The PDK used here is ASAP7 with modified .lib files: the timing, capacitance and power values were changed, while the .lef, .gds and wire RC files are unchanged. All results below are for the modified .lib, and differ from what the original PDK gives.

$ cat config.mk
export PLATFORM = asap7
export DESIGN_NAME = cci_mpf_csr_event_ctrs
export DESIGN_NICKNAME = d
export VERILOG_FILES = /design/src/rtl/cci_mpf_csrs_pkg.sv /design/src/rtl/cci_mpf_csr_event_ctr.sv /design/src/rtl/cci_mpf_csr_event_ctrs.sv
export SDC_FILE = /design/constraint.sdc
export NUM_CORES = 2
export LEC_CHECK = 0
export BC_NLDM_LIB_FILES = /design/modified/asap7sc7p5t_AO_RVT_FF_nldm_211120.lib /design/modified/asap7sc7p5t_INVBUF_RVT_FF_nldm_220122.lib /design/modified/asap7sc7p5t_OA_RVT_FF_nldm_211120.lib /design/modified/asap7sc7p5t_SIMPLE_RVT_FF_nldm_211120.lib /design/modified/asap7sc7p5t_SEQ_RVT_FF_nldm_220123.lib
export BUFFER_PORTS_ARGS = -buffer_cell BUFx2_ASAP7_75t_R
export CAP_MARGIN = 20
export CORE_MARGIN = 1
export CORE_UTILIZATION = 40
export CORNER = BC
export CTS_CLUSTER_SIZE = 10
export DETAILED_ROUTE_END_ITERATION = 8
export GPL_TIMING_DRIVEN = 0
export SLEW_MARGIN = 20
export SYNTH_ARGS = -nofsm -noshare
export SYNTH_HDL_FRONTEND = slang
export SYNTH_SLANG_ARGS = --single-unit
export TNS_END_PERCENT = 20
$ cat constraint.sdc
# times in ps, capacitances in fF
create_clock -name clk -period 520 [get_ports clk]
set_clock_uncertainty 10 [all_clocks]
set_input_delay 26 -clock clk [delete_from_list [all_inputs] [get_ports clk]]
set_output_delay 26 -clock clk [all_outputs]
set_load 3 [all_outputs]
$ cat src/rtl/cci_mpf_csrs_pkg.sv
// Shared definitions for the MPF CSR event counters.
//
// Contents:
//   t_csr_evt_idx         bit position of each event in evt_in / counter index
//   CSR_EVT_N             number of defined events
//   CSR_EVT_CTR_WIDTH     default counter width
//   CSR_EVT_IDX_W         width of the MMIO counter index
//   CSR_TID_W             width of the MMIO transaction ID
//   CSR_RSP_DATA_W        width of the read response data
//   csr_evt_idx_in_range  true when an index addresses an implemented counter

package cci_mpf_csrs_pkg;

    typedef enum logic [3:0] {
        CSR_EVT_4KB_HIT            = 4'd0,
        CSR_EVT_4KB_MISS           = 4'd1,
        CSR_EVT_2MB_HIT            = 4'd2,
        CSR_EVT_2MB_MISS           = 4'd3,
        CSR_EVT_PT_WALK_BUSY       = 4'd4,
        CSR_EVT_FAILED_TRANSLATION = 4'd5,
        CSR_EVT_VC_MAP_CHANGED     = 4'd6,
        CSR_EVT_WRO_RR_CONFLICT    = 4'd7,
        CSR_EVT_WRO_RW_CONFLICT    = 4'd8,
        CSR_EVT_WRO_WR_CONFLICT    = 4'd9,
        CSR_EVT_WRO_WW_CONFLICT    = 4'd10
    } t_csr_evt_idx;

    localparam int CSR_EVT_N         = 11;
    localparam int CSR_EVT_CTR_WIDTH = 48;
    localparam int CSR_EVT_IDX_W     = 4;
    localparam int CSR_TID_W         = 9;
    localparam int CSR_RSP_DATA_W    = 64;

    function automatic logic csr_evt_idx_in_range(
        input logic [CSR_EVT_IDX_W-1:0] idx,
        input int                       n_events
    );
        return int'(idx) < n_events;
    endfunction

endpackage

$ cat src/rtl/cci_mpf_csr_event_ctr.sv
// Single free-running event counter.
//
// Ports:
//   clk    clock, all logic on the rising edge
//   reset  synchronous active-high reset, zeroes the counter
//   inc    add one this cycle (level inputs therefore count busy cycles)
//   clr    load the counter with the current inc bit instead of adding,
//          so an event coincident with a clear is kept
//   value  current count; wraps modulo 2^CTR_WIDTH, no saturation

module cci_mpf_csr_event_ctr #(
    parameter int CTR_WIDTH = 48
) (
    input  logic                 clk,
    input  logic                 reset,
    input  logic                 inc,
    input  logic                 clr,
    output logic [CTR_WIDTH-1:0] value
);

    always_ff @(posedge clk) begin
        if (reset) begin
            value <= '0;
        end else if (clr) begin
            value <= CTR_WIDTH'(inc);
        end else if (inc) begin
            value <= value + CTR_WIDTH'(1);
        end
    end

endmodule

$ cat src/rtl/cci_mpf_csr_event_ctrs.sv
// Bank of MPF event counters with a two-stage MMIO read pipeline.
//
// Ports:
//   clk           clock, all logic on the rising edge
//   reset         synchronous active-high reset
//   evt_in        per-cycle event strobes, bit i is t_csr_evt_idx value i
//   rd_req_valid  counter read request (accepted every cycle)
//   rd_req_idx    counter to read; out-of-range indices return 0
//   rd_req_tid    transaction ID echoed on the response
//   rd_req_clr    clear the addressed counter after sampling it
//   clr_all       clear every counter
//   rd_rsp_valid  one-cycle response strobe, two cycles after the request
//   rd_rsp_tid    echoed transaction ID (held while rd_rsp_valid is low)
//   rd_rsp_data   counter value zero-extended (held while rd_rsp_valid is low)
//
// Handshake: requests are valid-only. There is no ready; the block accepts a
// request on every cycle rd_req_valid is high, and rd_req_idx/tid/clr are
// don't-care when it is low. Responses are likewise valid-only with no
// backpressure and come back in request order with fixed latency.
//
// The sampled value is the counter contents before this cycle's update, so a
// read-with-clear or a clr_all in the same cycle returns the pre-clear count.
// N_EVENTS must not exceed 2^CSR_EVT_IDX_W.

module cci_mpf_csr_event_ctrs
    import cci_mpf_csrs_pkg::*;
#(
    parameter int N_EVENTS  = CSR_EVT_N,
    parameter int CTR_WIDTH = CSR_EVT_CTR_WIDTH
) (
    input  logic                      clk,
    input  logic                      reset,

    input  logic [N_EVENTS-1:0]       evt_in,

    input  logic                      rd_req_valid,
    input  logic [CSR_EVT_IDX_W-1:0]  rd_req_idx,
    input  logic [CSR_TID_W-1:0]      rd_req_tid,
    input  logic                      rd_req_clr,
    input  logic                      clr_all,

    output logic                      rd_rsp_valid,
    output logic [CSR_TID_W-1:0]      rd_rsp_tid,
    output logic [CSR_RSP_DATA_W-1:0] rd_rsp_data
);

    logic [CTR_WIDTH-1:0] ctr_value [N_EVENTS];
    logic [N_EVENTS-1:0]  ctr_clr;
    logic [CTR_WIDTH-1:0] sel_value;

    // Per-counter clear: global clear, or a valid read-with-clear aimed at
    // this counter. An out-of-range index matches no counter.
    always_comb begin
        ctr_clr = '0;
        for (int i = 0; i < N_EVENTS; i++) begin
            ctr_clr[i] = clr_all |
                         (rd_req_valid & rd_req_clr &
                          (rd_req_idx == CSR_EVT_IDX_W'(i)));
        end
    end

    for (genvar g = 0; g < N_EVENTS; g++) begin : gen_ctr
        cci_mpf_csr_event_ctr #(
            .CTR_WIDTH (CTR_WIDTH)
        ) u_ctr (
            .clk   (clk),
            .reset (reset),
            .inc   (evt_in[g]),
            .clr   (ctr_clr[g]),
            .value (ctr_value[g])
        );
    end

    // Read mux; indices with no counter fall through to zero.
    always_comb begin
        sel_value = '0;
        for (int i = 0; i < N_EVENTS; i++) begin
            if (rd_req_idx == CSR_EVT_IDX_W'(i)) begin
                sel_value = ctr_value[i];
            end
        end
    end

    // Stage 1: capture the request and the pre-update counter value.
    logic                      s1_valid;
    logic [CSR_EVT_IDX_W-1:0]  s1_idx;
    logic [CSR_TID_W-1:0]      s1_tid;
    logic [CSR_RSP_DATA_W-1:0] s1_data;

    always_ff @(posedge clk) begin
        if (reset) begin
            s1_valid <= 1'b0;
            s1_idx   <= '0;
            s1_tid   <= '0;
            s1_data  <= '0;
        end else begin
            s1_valid <= rd_req_valid;
            if (rd_req_valid) begin
                s1_idx  <= rd_req_idx;
                s1_tid  <= rd_req_tid;
                s1_data <= CSR_RSP_DATA_W'(sel_value);
            end
        end
    end

    // Stage 2: response registers. Data and tid only move on a valid
    // response so the last value stays visible between responses.
    always_ff @(posedge clk) begin
        if (reset) begin
            rd_rsp_valid <= 1'b0;
            rd_rsp_tid   <= '0;
            rd_rsp_data  <= '0;
        end else begin
            rd_rsp_valid <= s1_valid;
            if (s1_valid) begin
                rd_rsp_tid  <= s1_tid;
                rd_rsp_data <= csr_evt_idx_in_range(s1_idx, N_EVENTS) ?
                               s1_data : '0;
            end
        end
    end

endmodule

$ cat asap7_excerpts/config.mk
# Excerpt of asap7/config.mk
# The design's config.mk overrides what is set with ?=.
export DONT_USE_CELLS          = *x1p*_ASAP7* *xp*_ASAP7*
export DONT_USE_CELLS          += SDF* ICG*
export MIN_ROUTING_LAYER       ?= M2
export MIN_CLK_ROUTING_LAYER   ?= M4
export MAX_ROUTING_LAYER       ?= M7
$ cat asap7_excerpts/tech.lef
# Excerpt of asap7/lef/asap7_tech_1x_201209.lef
LAYER M1
  TYPE ROUTING ;
  DIRECTION VERTICAL ;
  PITCH 0.036 ;
  WIDTH 0.018 ;
END M1
LAYER M2
  TYPE ROUTING ;
  DIRECTION HORIZONTAL ;
  WIDTH 0.018 ;
  PITCH 0.045 0.036 ;
END M2
LAYER M3
  TYPE ROUTING ;
  DIRECTION VERTICAL ;
  PITCH 0.036 ;
  WIDTH 0.018 ;
END M3
LAYER M4
  TYPE ROUTING ;
  DIRECTION HORIZONTAL ;
  PITCH 0.048 ;
  WIDTH 0.024 ;
END M4
LAYER M5
  TYPE ROUTING ;
  DIRECTION VERTICAL ;
  PITCH 0.048 ;
  WIDTH 0.024 ;
END M5
LAYER M6
  TYPE ROUTING ;
  DIRECTION HORIZONTAL ;
  PITCH 0.064 ;
  WIDTH 0.032 ;
END M6
LAYER M7
  TYPE ROUTING ;
  DIRECTION VERTICAL ;
  PITCH 0.064 ;
  WIDTH 0.032 ;
  TYPE ROUTING ;
  DIRECTION VERTICAL ;
END M7
# Excerpt of asap7/lef/asap7sc7p5t_28_R_1x_220121a.lef
SITE asap7sc7p5t
  CLASS CORE ;
  SIZE 0.054 BY 0.270 ;
END asap7sc7p5t
$ cat asap7_excerpts/setRC.tcl
# Excerpt of asap7/setRC.tcl
# Resistance in kohm and capacitance in fF, per um of wire. Final timing uses extracted values instead.
set_layer_rc -layer M2 -resistance 4.62311E-02 -capacitance 1.84542E-01
set_layer_rc -layer M3 -resistance 3.63251E-02 -capacitance 1.53955E-01
set_layer_rc -layer M4 -resistance 2.03083E-02 -capacitance 1.89434E-01
set_layer_rc -layer M5 -resistance 1.93005E-02 -capacitance 1.71593E-01
set_layer_rc -layer M6 -resistance 1.18619E-02 -capacitance 1.76146E-01
set_layer_rc -layer M7 -resistance 1.25311E-02 -capacitance 1.47030E-01
set_wire_rc -signal -resistance 3.23151E-02 -capacitance 1.73323E-01
set_wire_rc -clock -resistance 5.13971E-02 -capacitance 1.44549E-01
$ cat asap7_excerpts/modified/cells.lib
/* modified .lib: these are not the original PDK's values */
/* An excerpt, not the whole library; the values are the modified ones that the flow read. It holds,
   for a selection of cell families, the type with the most instances after synthesis. Some cells of
   the worst setup path after synthesis are included. Delay tables are given for some arcs of that
   path, cut to the rows and columns near its slews and loads. Further tables are examples, with
   their first few index points only. Units and nominal conditions, the same in each file, are given
   once. Everything else is left out. */
/* /design/modified/asap7sc7p5t_AO_RVT_FF_nldm_211120.lib (modified) */
library (asap7sc7p5t_AO_RVT_FF_nldm_211120) {
  delay_model : table_lookup;
  capacitive_load_unit (1,ff);
  leakage_power_unit : "1pW";
  time_unit : "1ps";
  voltage_unit : "1V";
  input_threshold_pct_fall : 50;
  input_threshold_pct_rise : 50;
  nom_voltage : 0.77;
  output_threshold_pct_fall : 50;
  output_threshold_pct_rise : 50;
  slew_lower_threshold_pct_fall : 10;
  slew_lower_threshold_pct_rise : 10;
  slew_upper_threshold_pct_fall : 90;
  slew_upper_threshold_pct_rise : 90;
  lu_table_template (delay_template_7x7_x1) {
    variable_1 : input_net_transition;
    variable_2 : total_output_net_capacitance;
  }
  cell (AOI22x1_ASAP7_75t_R) {
    area : 0.1458;
    leakage_power () {
      value : 98.1624;
    }
    pin (Y) {
      direction : output;
      function : "(!A1 * !B1) + (!A1 * !B2) + (!A2 * !B1) + (!A2 * !B2)";
      timing () {
        related_pin : "A1";
        timing_sense : negative_unate;
        timing_type : combinational;
        cell_rise (delay_template_7x7_x1) {
          index_1 ("5, 10, 20");
          index_2 ("0.72, 1.44");
          values ( \
            "9.74046, 11.8085", \
            "11.4072, 13.4652", \
            "14.4317, 16.832" \
          );
        }
      }
    }
    pin (A1) {
      direction : input;
      capacitance : 0.815259;
    }
    pin (A2) {
      direction : input;
      capacitance : 0.907773;
    }
    pin (B1) {
      direction : input;
      capacitance : 0.750169;
    }
    pin (B2) {
      direction : input;
      capacitance : 0.849021;
    }
  }
}
/* /design/modified/asap7sc7p5t_INVBUF_RVT_FF_nldm_220122.lib (modified) */
library (asap7sc7p5t_INVBUF_RVT_FF_nldm_211120) {
  lu_table_template (delay_template_7x7_x1) {
    variable_1 : input_net_transition;
    variable_2 : total_output_net_capacitance;
  }
  cell (BUFx2_ASAP7_75t_R) {
    area : 0.0729;
    leakage_power () {
      value : 59.1454;
    }
    pin (Y) {
      direction : output;
      function : "A";
    }
    pin (A) {
      direction : input;
      capacitance : 0.577042;
    }
  }
  cell (BUFx3_ASAP7_75t_R) {
    area : 0.08748;
    pin (Y) {
      direction : output;
      function : "A";
      timing () {
        related_pin : "A";
        timing_sense : positive_unate;
        timing_type : combinational;
        cell_fall (delay_template_7x7_x1) {
          index_1 ("10, 20, 40");
          index_2 ("2.88, 5.76");
          values ( \
            "20.021, 23.5435", \
            "24.0257, 27.5548", \
            "30.1516, 33.8372" \
          );
        }
      }
    }
    pin (A) {
      direction : input;
      capacitance : 0.693513;
    }
  }
  cell (INVx1_ASAP7_75t_R) {
    area : 0.04374;
    leakage_power () {
      value : 24.7883;
    }
    pin (Y) {
      direction : output;
      function : "!A";
      timing () {
        related_pin : "A";
        timing_sense : negative_unate;
        timing_type : combinational;
        cell_rise (delay_template_7x7_x1) {
          index_1 ("5, 10");
          index_2 ("0.72, 1.44");
          values ( \
            "9.93576, 13.7137", \
            "12.7632, 16.9308" \
          );
        }
      }
    }
    pin (A) {
      direction : input;
      capacitance : 0.471764;
    }
  }
}
/* /design/modified/asap7sc7p5t_OA_RVT_FF_nldm_211120.lib (modified) */
library (asap7sc7p5t_OA_RVT_FF_nldm_211120) {
  lu_table_template (delay_template_7x7_x1) {
    variable_1 : input_net_transition;
    variable_2 : total_output_net_capacitance;
  }
  cell (OAI21x1_ASAP7_75t_R) {
    area : 0.11664;
    leakage_power () {
      value : 76.9227;
    }
    pin (Y) {
      direction : output;
      function : "(!A1 * !A2) + (!B)";
      timing () {
        related_pin : "A1";
        timing_sense : negative_unate;
        timing_type : combinational;
        cell_rise (delay_template_7x7_x1) {
          index_1 ("5, 10");
          index_2 ("0.72, 1.44, 2.88");
          values ( \
            "10.2163, 12.7837, 17.751", \
            "12.2336, 14.7606, 19.7432" \
          );
        }
      }
    }
    pin (A1) {
      direction : input;
      capacitance : 1.16486;
    }
    pin (A2) {
      direction : input;
      capacitance : 1.01418;
    }
    pin (B) {
      direction : input;
      capacitance : 1.29616;
    }
  }
}
/* /design/modified/asap7sc7p5t_SIMPLE_RVT_FF_nldm_211120.lib (modified) */
library (asap7sc7p5t_SIMPLE_RVT_FF_nldm_250407) {
  lu_table_template (delay_template_7x7) {
    variable_1 : input_net_transition;
    variable_2 : total_output_net_capacitance;
  }
  power_lut_template (power_template_7x7) {
    variable_1 : input_transition_time;
    variable_2 : total_output_net_capacitance;
  }
  cell (AND2x2_ASAP7_75t_R) {
    area : 0.08748;
    cell_leakage_power : 92.3034;
    leakage_power () {
      value : 92.3034;
    }
    pin (Y) {
      direction : output;
      function : "(A * B)";
    }
    pin (A) {
      direction : input;
      capacitance : 0.531595;
    }
    pin (B) {
      direction : input;
      capacitance : 0.54239;
    }
  }
  cell (AND3x2_ASAP7_75t_R) {
    area : 0.10206;
    pin (Y) {
      direction : output;
      function : "(A * B * C)";
      timing () {
        related_pin : "B";
        timing_sense : positive_unate;
        timing_type : combinational;
        cell_fall (delay_template_7x7) {
          index_1 ("10, 20");
          index_2 ("1.44, 2.88");
          values ( \
            "24.9335, 28.6393", \
            "30.3455, 34.0802" \
          );
        }
      }
    }
    pin (A) {
      direction : input;
      capacitance : 0.614878;
    }
    pin (B) {
      direction : input;
      capacitance : 0.575595;
    }
    pin (C) {
      direction : input;
      capacitance : 0.606787;
    }
  }
  cell (NAND2x1_ASAP7_75t_R) {
    area : 0.08748;
    cell_leakage_power : 80.3251;
    leakage_power () {
      value : 80.3251;
    }
    pin (Y) {
      direction : output;
      function : "(!A) + (!B)";
      timing () {
        related_pin : "A";
        timing_sense : negative_unate;
        timing_type : combinational;
        cell_rise (delay_template_7x7) {
          index_1 ("5, 10, 20");
          index_2 ("0.72, 1.44");
          values ( \
            "13.8038, 17.3678", \
            "16.7213, 20.3066", \
            "21.8839, 26.1498" \
          );
        }
      }
    }
    pin (A) {
      direction : input;
      capacitance : 0.830815;
    }
    pin (B) {
      direction : input;
      capacitance : 0.832023;
    }
  }
  cell (NOR2x1_ASAP7_75t_R) {
    area : 0.08748;
    cell_leakage_power : 51.8364;
    leakage_power () {
      value : 51.8364;
    }
    pin (Y) {
      direction : output;
      function : "(!A * !B)";
      timing () {
        related_pin : "A";
        timing_sense : negative_unate;
        timing_type : combinational;
        cell_rise (delay_template_7x7) {
          index_1 ("5, 10, 20");
          index_2 ("0.72, 1.44, 2.88");
          values ( \
            "11.4636, 14.6553, 20.8977", \
            "13.5227, 16.8162, 23.0899", \
            "16.1755, 20.1023, 27.0734" \
          );
        }
      }
    }
    pin (A) {
      direction : input;
      capacitance : 0.740819;
    }
    pin (B) {
      direction : input;
      capacitance : 0.750849;
    }
  }
  cell (OR3x1_ASAP7_75t_R) {
    area : 0.08748;
    cell_leakage_power : 51.6928;
    leakage_power () {
      value : 51.6928;
    }
    pin (Y) {
      direction : output;
      function : "(A) + (B) + (C)";
      timing () {
        related_pin : "C";
        timing_sense : positive_unate;
        timing_type : combinational;
        cell_fall (delay_template_7x7) {
          index_1 ("5, 10, 20");
          index_2 ("0.72, 1.44, 2.88");
          values ( \
            "33.9667, 38.3821, 45.7081", \
            "35.4879, 39.9016, 47.2257", \
            "38.4165, 42.8099, 50.1375" \
          );
        }
      }
      internal_power () {
        related_pin : "C";
        rise_power (power_template_7x7) {
          index_1 ("5, 10, 20");
          index_2 ("0.72, 1.44");
          values ( \
            "0.34043, 0.351571", \
            "0.331956, 0.340814", \
            "0.324006, 0.331927" \
          );
        }
      }
    }
    pin (A) {
      direction : input;
      capacitance : 0.496808;
    }
    pin (B) {
      direction : input;
      capacitance : 0.466022;
    }
    pin (C) {
      direction : input;
      capacitance : 0.491164;
    }
  }
  cell (OR4x1_ASAP7_75t_R) {
    area : 0.10206;
    pin (Y) {
      direction : output;
      function : "(A) + (B) + (C) + (D)";
      timing () {
        related_pin : "A";
        timing_sense : positive_unate;
        timing_type : combinational;
        cell_fall (delay_template_7x7) {
          index_1 ("20, 40, 80");
          index_2 ("0.72, 1.44");
          values ( \
            "43.7805, 48.708", \
            "52.1697, 57.2708", \
            "64.7676, 69.8282" \
          );
        }
      }
    }
    pin (A) {
      direction : input;
      capacitance : 0.499267;
    }
    pin (B) {
      direction : input;
      capacitance : 0.46637;
    }
    pin (C) {
      direction : input;
      capacitance : 0.465374;
    }
    pin (D) {
      direction : input;
      capacitance : 0.479137;
    }
  }
  cell (TIELOx1_ASAP7_75t_R) {
    area : 0.04374;
    cell_leakage_power : 1.80223;
    leakage_power () {
      value : 1.80223;
    }
    pin (L) {
      direction : output;
      function : "0";
    }
  }
  cell (XOR2x2_ASAP7_75t_R) {
    area : 0.16038;
    cell_leakage_power : 107.25;
    leakage_power () {
      value : 107.25;
    }
    pin (Y) {
      direction : output;
      function : "(A * !B) + (!A * B)";
      timing () {
        related_pin : "A";
        timing_sense : non_unate;
        timing_type : combinational;
        cell_rise (delay_template_7x7) {
          index_1 ("5, 10, 20");
          index_2 ("1.44, 2.88");
          values ( \
            "38.2576, 42.5393", \
            "40.6877, 44.9763", \
            "44.9142, 49.2063" \
          );
        }
      }
      internal_power () {
        related_pin : "B";
        rise_power (power_template_7x7) {
          index_1 ("5, 10, 20");
          index_2 ("1.44, 2.88");
          values ( \
            "0.761366, 0.769318", \
            "0.754157, 0.763715", \
            "0.750073, 0.75904" \
          );
        }
      }
    }
    pin (A) {
      direction : input;
      capacitance : 0.697078;
    }
    pin (B) {
      direction : input;
      capacitance : 0.757218;
    }
  }
}
/* /design/modified/asap7sc7p5t_SEQ_RVT_FF_nldm_220123.lib (modified) */
library (asap7sc7p5t_SEQ_RVT_FF_nldm_220123) {
  lu_table_template (delay_template_7x7) {
    variable_1 : input_net_transition;
    variable_2 : total_output_net_capacitance;
  }
  power_lut_template (passive_power_template_7x1) {
    variable_1 : input_transition_time;
  }
  cell (DFFHQNx1_ASAP7_75t_R) {
    area : 0.2916;
    leakage_power () {
      value : 99.4607;
    }
    pin (QN) {
      direction : output;
      function : "IQN";
      timing () {
        related_pin : "CLK";
        timing_sense : non_unate;
        timing_type : rising_edge;
        cell_fall (delay_template_7x7) {
          index_1 ("5, 10, 20");
          index_2 ("2.88, 5.76");
          values ( \
            "55.2821, 67.0659", \
            "57.3163, 69.0988", \
            "60.9205, 72.7068" \
          );
        }
      }
    }
    pin (CLK) {
      direction : input;
      capacitance : 0.386287;
      internal_power () {
        when : "(!D * !QN)";
        fall_power (passive_power_template_7x1) {
          index_1 ("5, 10");
          values ( \
            "0.58395, 0.579237" \
          );
        }
      }
    }
    pin (D) {
      direction : input;
      capacitance : 0.459799;
    }
    ff (IQN,IQNN) {
      clocked_on : "CLK";
      next_state : "!D";
    }
  }
}
# results with the modified .lib
# Cells and area after synthesis, for the excerpt's cell types
# synth_cells_by_type
lib_cell	count	total_area_um2
DFFHQNx1	648	188.957
OR3x1	402	35.167
OR4x1	377	38.477
BUFx2	309	22.526
AND2x2	287	25.107
XOR2x2	200	32.076
INVx1	185	8.092
NAND2x1	182	15.921
OAI21x1	170	19.829
NOR2x1	51	4.461
AOI22x1	47	6.853
BUFx3	8	0.700
AND3x2	2	0.204
TIELOx1	1	0.044
types not in the excerpt (23)	1110	130.301
all cells	3979	528.715

# Slew, load and delay along the worst setup path after synthesis
# No wires, ideal clock.
# synth_path_start
kind	flip-flop to flip-flop
launch_clk_at_ps	0.0
# synth_arcs
lib_cell	pins	edges	input_transition_ps	fanout	load_cap_fF	cell_delay_ps	t_out_ps
DFFHQNx1	CLK to QN	rise to fall	0.0	8	4.95	61.7	61.7
OR4x1	A to Y	fall to fall	45.8	1	0.69	53.8	115.5
BUFx3	A to Y	fall to fall	18.0	10	4.38	25.1	140.6
OR5x1	D to Y	fall to fall	14.1	1	0.69	55.9	196.5
BUFx3	A to Y	fall to fall	19.3	9	5.25	26.6	223.1
OR3x1	C to Y	fall to fall	15.9	1	0.69	37.0	260.2
BUFx3	A to Y	fall to fall	15.0	8	5.53	25.3	285.4
OR5x1	E to Y	fall to fall	16.3	1	0.57	56.0	341.5
AND3x2	B to Y	fall to fall	18.8	1	0.46	27.2	368.6
# synth_path_end
arrival_time_ps	368.6
t_required_ps	497.9
path_slack_ps	129.3

# results with the modified .lib
==> out/metrics.yaml <==
ys_types: 37
dp_cells: 4416
gp_congestion: 0.6971
htree_num_levels: 3
io_pins: 103
setup_viol: 0
multiInputGateArea_um2: 308.4
wirelength_um: 16760
fill_cells: 6526
drc: 0
final_common_cell: "DFFHQNx1"
tns_ps: 0
end_kind: "flop"
final-max-slew-violation-count: 0
crit_path_max_incr_delay_ps: 83
fp-row-count: 134
finalCritPeriodShare: 0.8217
power.leakage_nw: 274.6
regArea_um2: 189.0
grt_first_pass_wirelength_um: 23140
dieArea_um2: 1471
root_buffer: "BUFx8"
fmaxAchievable_mhz: 2340
initial_core_util: 0.4027
arrival_ps: 512
firstDrtPassIters: 5
cts_buffer_depth: 3
coreArea_um2: 1313
final_cells: 4584
globalRoute.totalOverflow: 0
setup_ws_ps: 92.74
utilization: 0.4398
status: "finished clean"
antenna_cells: 0
detailedPlacementHpwl_um: 13060
area_delta_synth_final_pct: 9.213
power.total_mw: 3.719
criticalPathCategory: "flop to flop"
grt_usage: 0.1299
cp-start-kind: "flop"
max_cap_violations: 0
tightest_slew_ps: 145.6
period_minus_slack_ps: 427.3
clk_latency_ps: 107
rsz0062_at_grt: "false"
cts-buffers-inserted: 74
ir_drop_v: 0.003829
placed_cell_area_um2: 545.4
power.density_nw_per_um2: 6441
clk_pin_slew_ps: 11
nets: 4271
netlist_area_um2: 528.7
hold_class: "input port to flop"
synth_warnings: 1
ys_seq_elements: 648
layout-drive-gt1-share: 0.3550
grt_pass1_vias: 35050
synth.yosys.seq_area_share: 0.3574
cpMostUsedCell: "OR4x1"
vias: 43020
via_per_inst: 9.384
drt_iter0_drc: 1255
grt_max_degree: 12
design_area_um2: 577.4
cts.sinks: 648
path_cells: "OR4x1 > OR4x1 > BUFx2 > OR5x1 > XOR2x2 > AND2x2"
post_cts_resized: 0
die_w_um: 38.36
die_y_um: 38.36
slew_headroom: 0.5451
finalHoldViolations: 0
crit_path_top_delay_cell: "OR4x1"
cts_tree: "done"
crit_required_ps: 605
syn_avg_cell_area_um2: 0.1329
synth_cells: 3979
postRouteAntennaNets: 0
place.port_buffers: 86
wire_per_inst_um: 3.656
dpl_worst_slack_ps: 90.55
layout_common_cells: "DFFHQNx1, BUFx2, OR3x1"
worst-path-max-fanout: 10
whs_ps: 13.40
[path summary, 6_finish.rpt]
| path | slack (ps) | cells after the start | from | endpoint |
|---|---|---|---|---|
| setup / recovery | 93 | 6 | gen_ctr[9].u_ctr.value[6] | gen_ctr[9].u_ctr.value[36] |
| hold / removal | 13 | 6 | evt_in[0] | gen_ctr[0].u_ctr.value[1] |
| setup reg to reg | 93 | 6 | gen_ctr[9].u_ctr.value[6] | gen_ctr[9].u_ctr.value[36] |
| hold reg to reg | 38 | 1 | s1_valid | rd_rsp_valid |
[state kept, by name (all words and copies together) (netlist names)]
register,flops
gen_ctr.u_ctr.value,528
rd_rsp_data,48
s1_data,48
rd_rsp_tid,9
s1_tid,9
s1_idx,4
rd_rsp_valid,1
s1_valid,1
[timing repair]
action / CTS / global route
hold endpoints to repair: 61 / 0
setup buffers: 0 / 0
hold buffers: 86 / 0
[cell families (layout without fill, tap and decap cells)]
family / Yosys count / in the layout / synth area share
AOI/OAI and AO/OA: 644 / 644 / 0.1612
xor gates and xnor gates: 234 / 234 / 0.07098
buffers and inverters: 502 / 756 / 0.05923
DFF: 648 / 648 / 0.3574
other: 1 / 16 / 0.00008273
and+or+nand+nor: 1950 / 1950 / 0.3511
[cell usage after synthesis]
cell type  instances  share of area
AND3x1           235          0.039
AND5x1            10         0.0022
OR2x4              1        0.00022
OA222x2           82          0.027
AOI21x1           27         0.0060
TIELOx1            1       0.000083
NOR3x1            31         0.0094
OR4x1            377          0.073
OR3x1            402          0.067
AND4x1            44         0.0085
NAND2x1          182          0.030
OR4x2              5         0.0011
OAI21x1          170          0.038
AND2x2           287          0.047
NOR2x1            51         0.0084
OR5x2              1        0.00025
AOI22x1           47          0.013
INVx1            185          0.015
BUFx3              8         0.0013
DFFHQNx1         648           0.36
OA211x2          112          0.025
AND3x2             2        0.00039
OR2x2            115          0.019
BUFx2            309          0.043
OA31x2             9         0.0037
AO21x1            24         0.0040
AOI221x1          10         0.0039
OA21x2            65          0.013
XNOR2x2           34          0.010
AO31x2            11         0.0049
OA22x2             9         0.0025
OR3x4              4        0.00099
OR5x1            203          0.045
XOR2x2           200          0.061
AO22x1             1        0.00025
AOI211x1           1        0.00033
OAI22x1           76          0.021
[worst max-delay path, delay by kind of cell, from the launching register on]
family	cells	cell delay (ps)
buf+inv	1	40
flops	1	75
xor+xnor	1	45
simple gates	4	242
[area by class of cell]
class | count | share of cell area
tie cells | 16 | 0.001212
clock inverters | 6 | 0.004949
repair buffers | 172 | 0.02171
flip-flops and latches | 648 | 0.3272
clock buffers | 76 | 0.03959
plain buffers | 317 | 0.04022
multi-input cells | 2828 | 0.5341
inverters | 185 | 0.01401
well taps | 336 | 0.01697
[routing by layer]
layer	wire, um	share of wire	vias up	track usage
M1	-	-	15290	-
M2	6698	0.40	24250	0.3244
M3	7534	0.45	3137	0.2406
M4	2090	0.12	302	0.04745
M5	336	0.020	26	0.02103
M6	67	0.0040	6	0.004213
M7	29	0.0017	-	0.002025
[report_power, final]
| group | internal, mW | switching [mW] |
|---|---|---|
| Combinational | 0.0854 | 0.145 |
| Clock | 1.22 | 0.728 |
| Sequential | 1.52 | 0.0192 |
| Total | 2.83 | 0.892 |
Power figures use the tool's default switching activity.
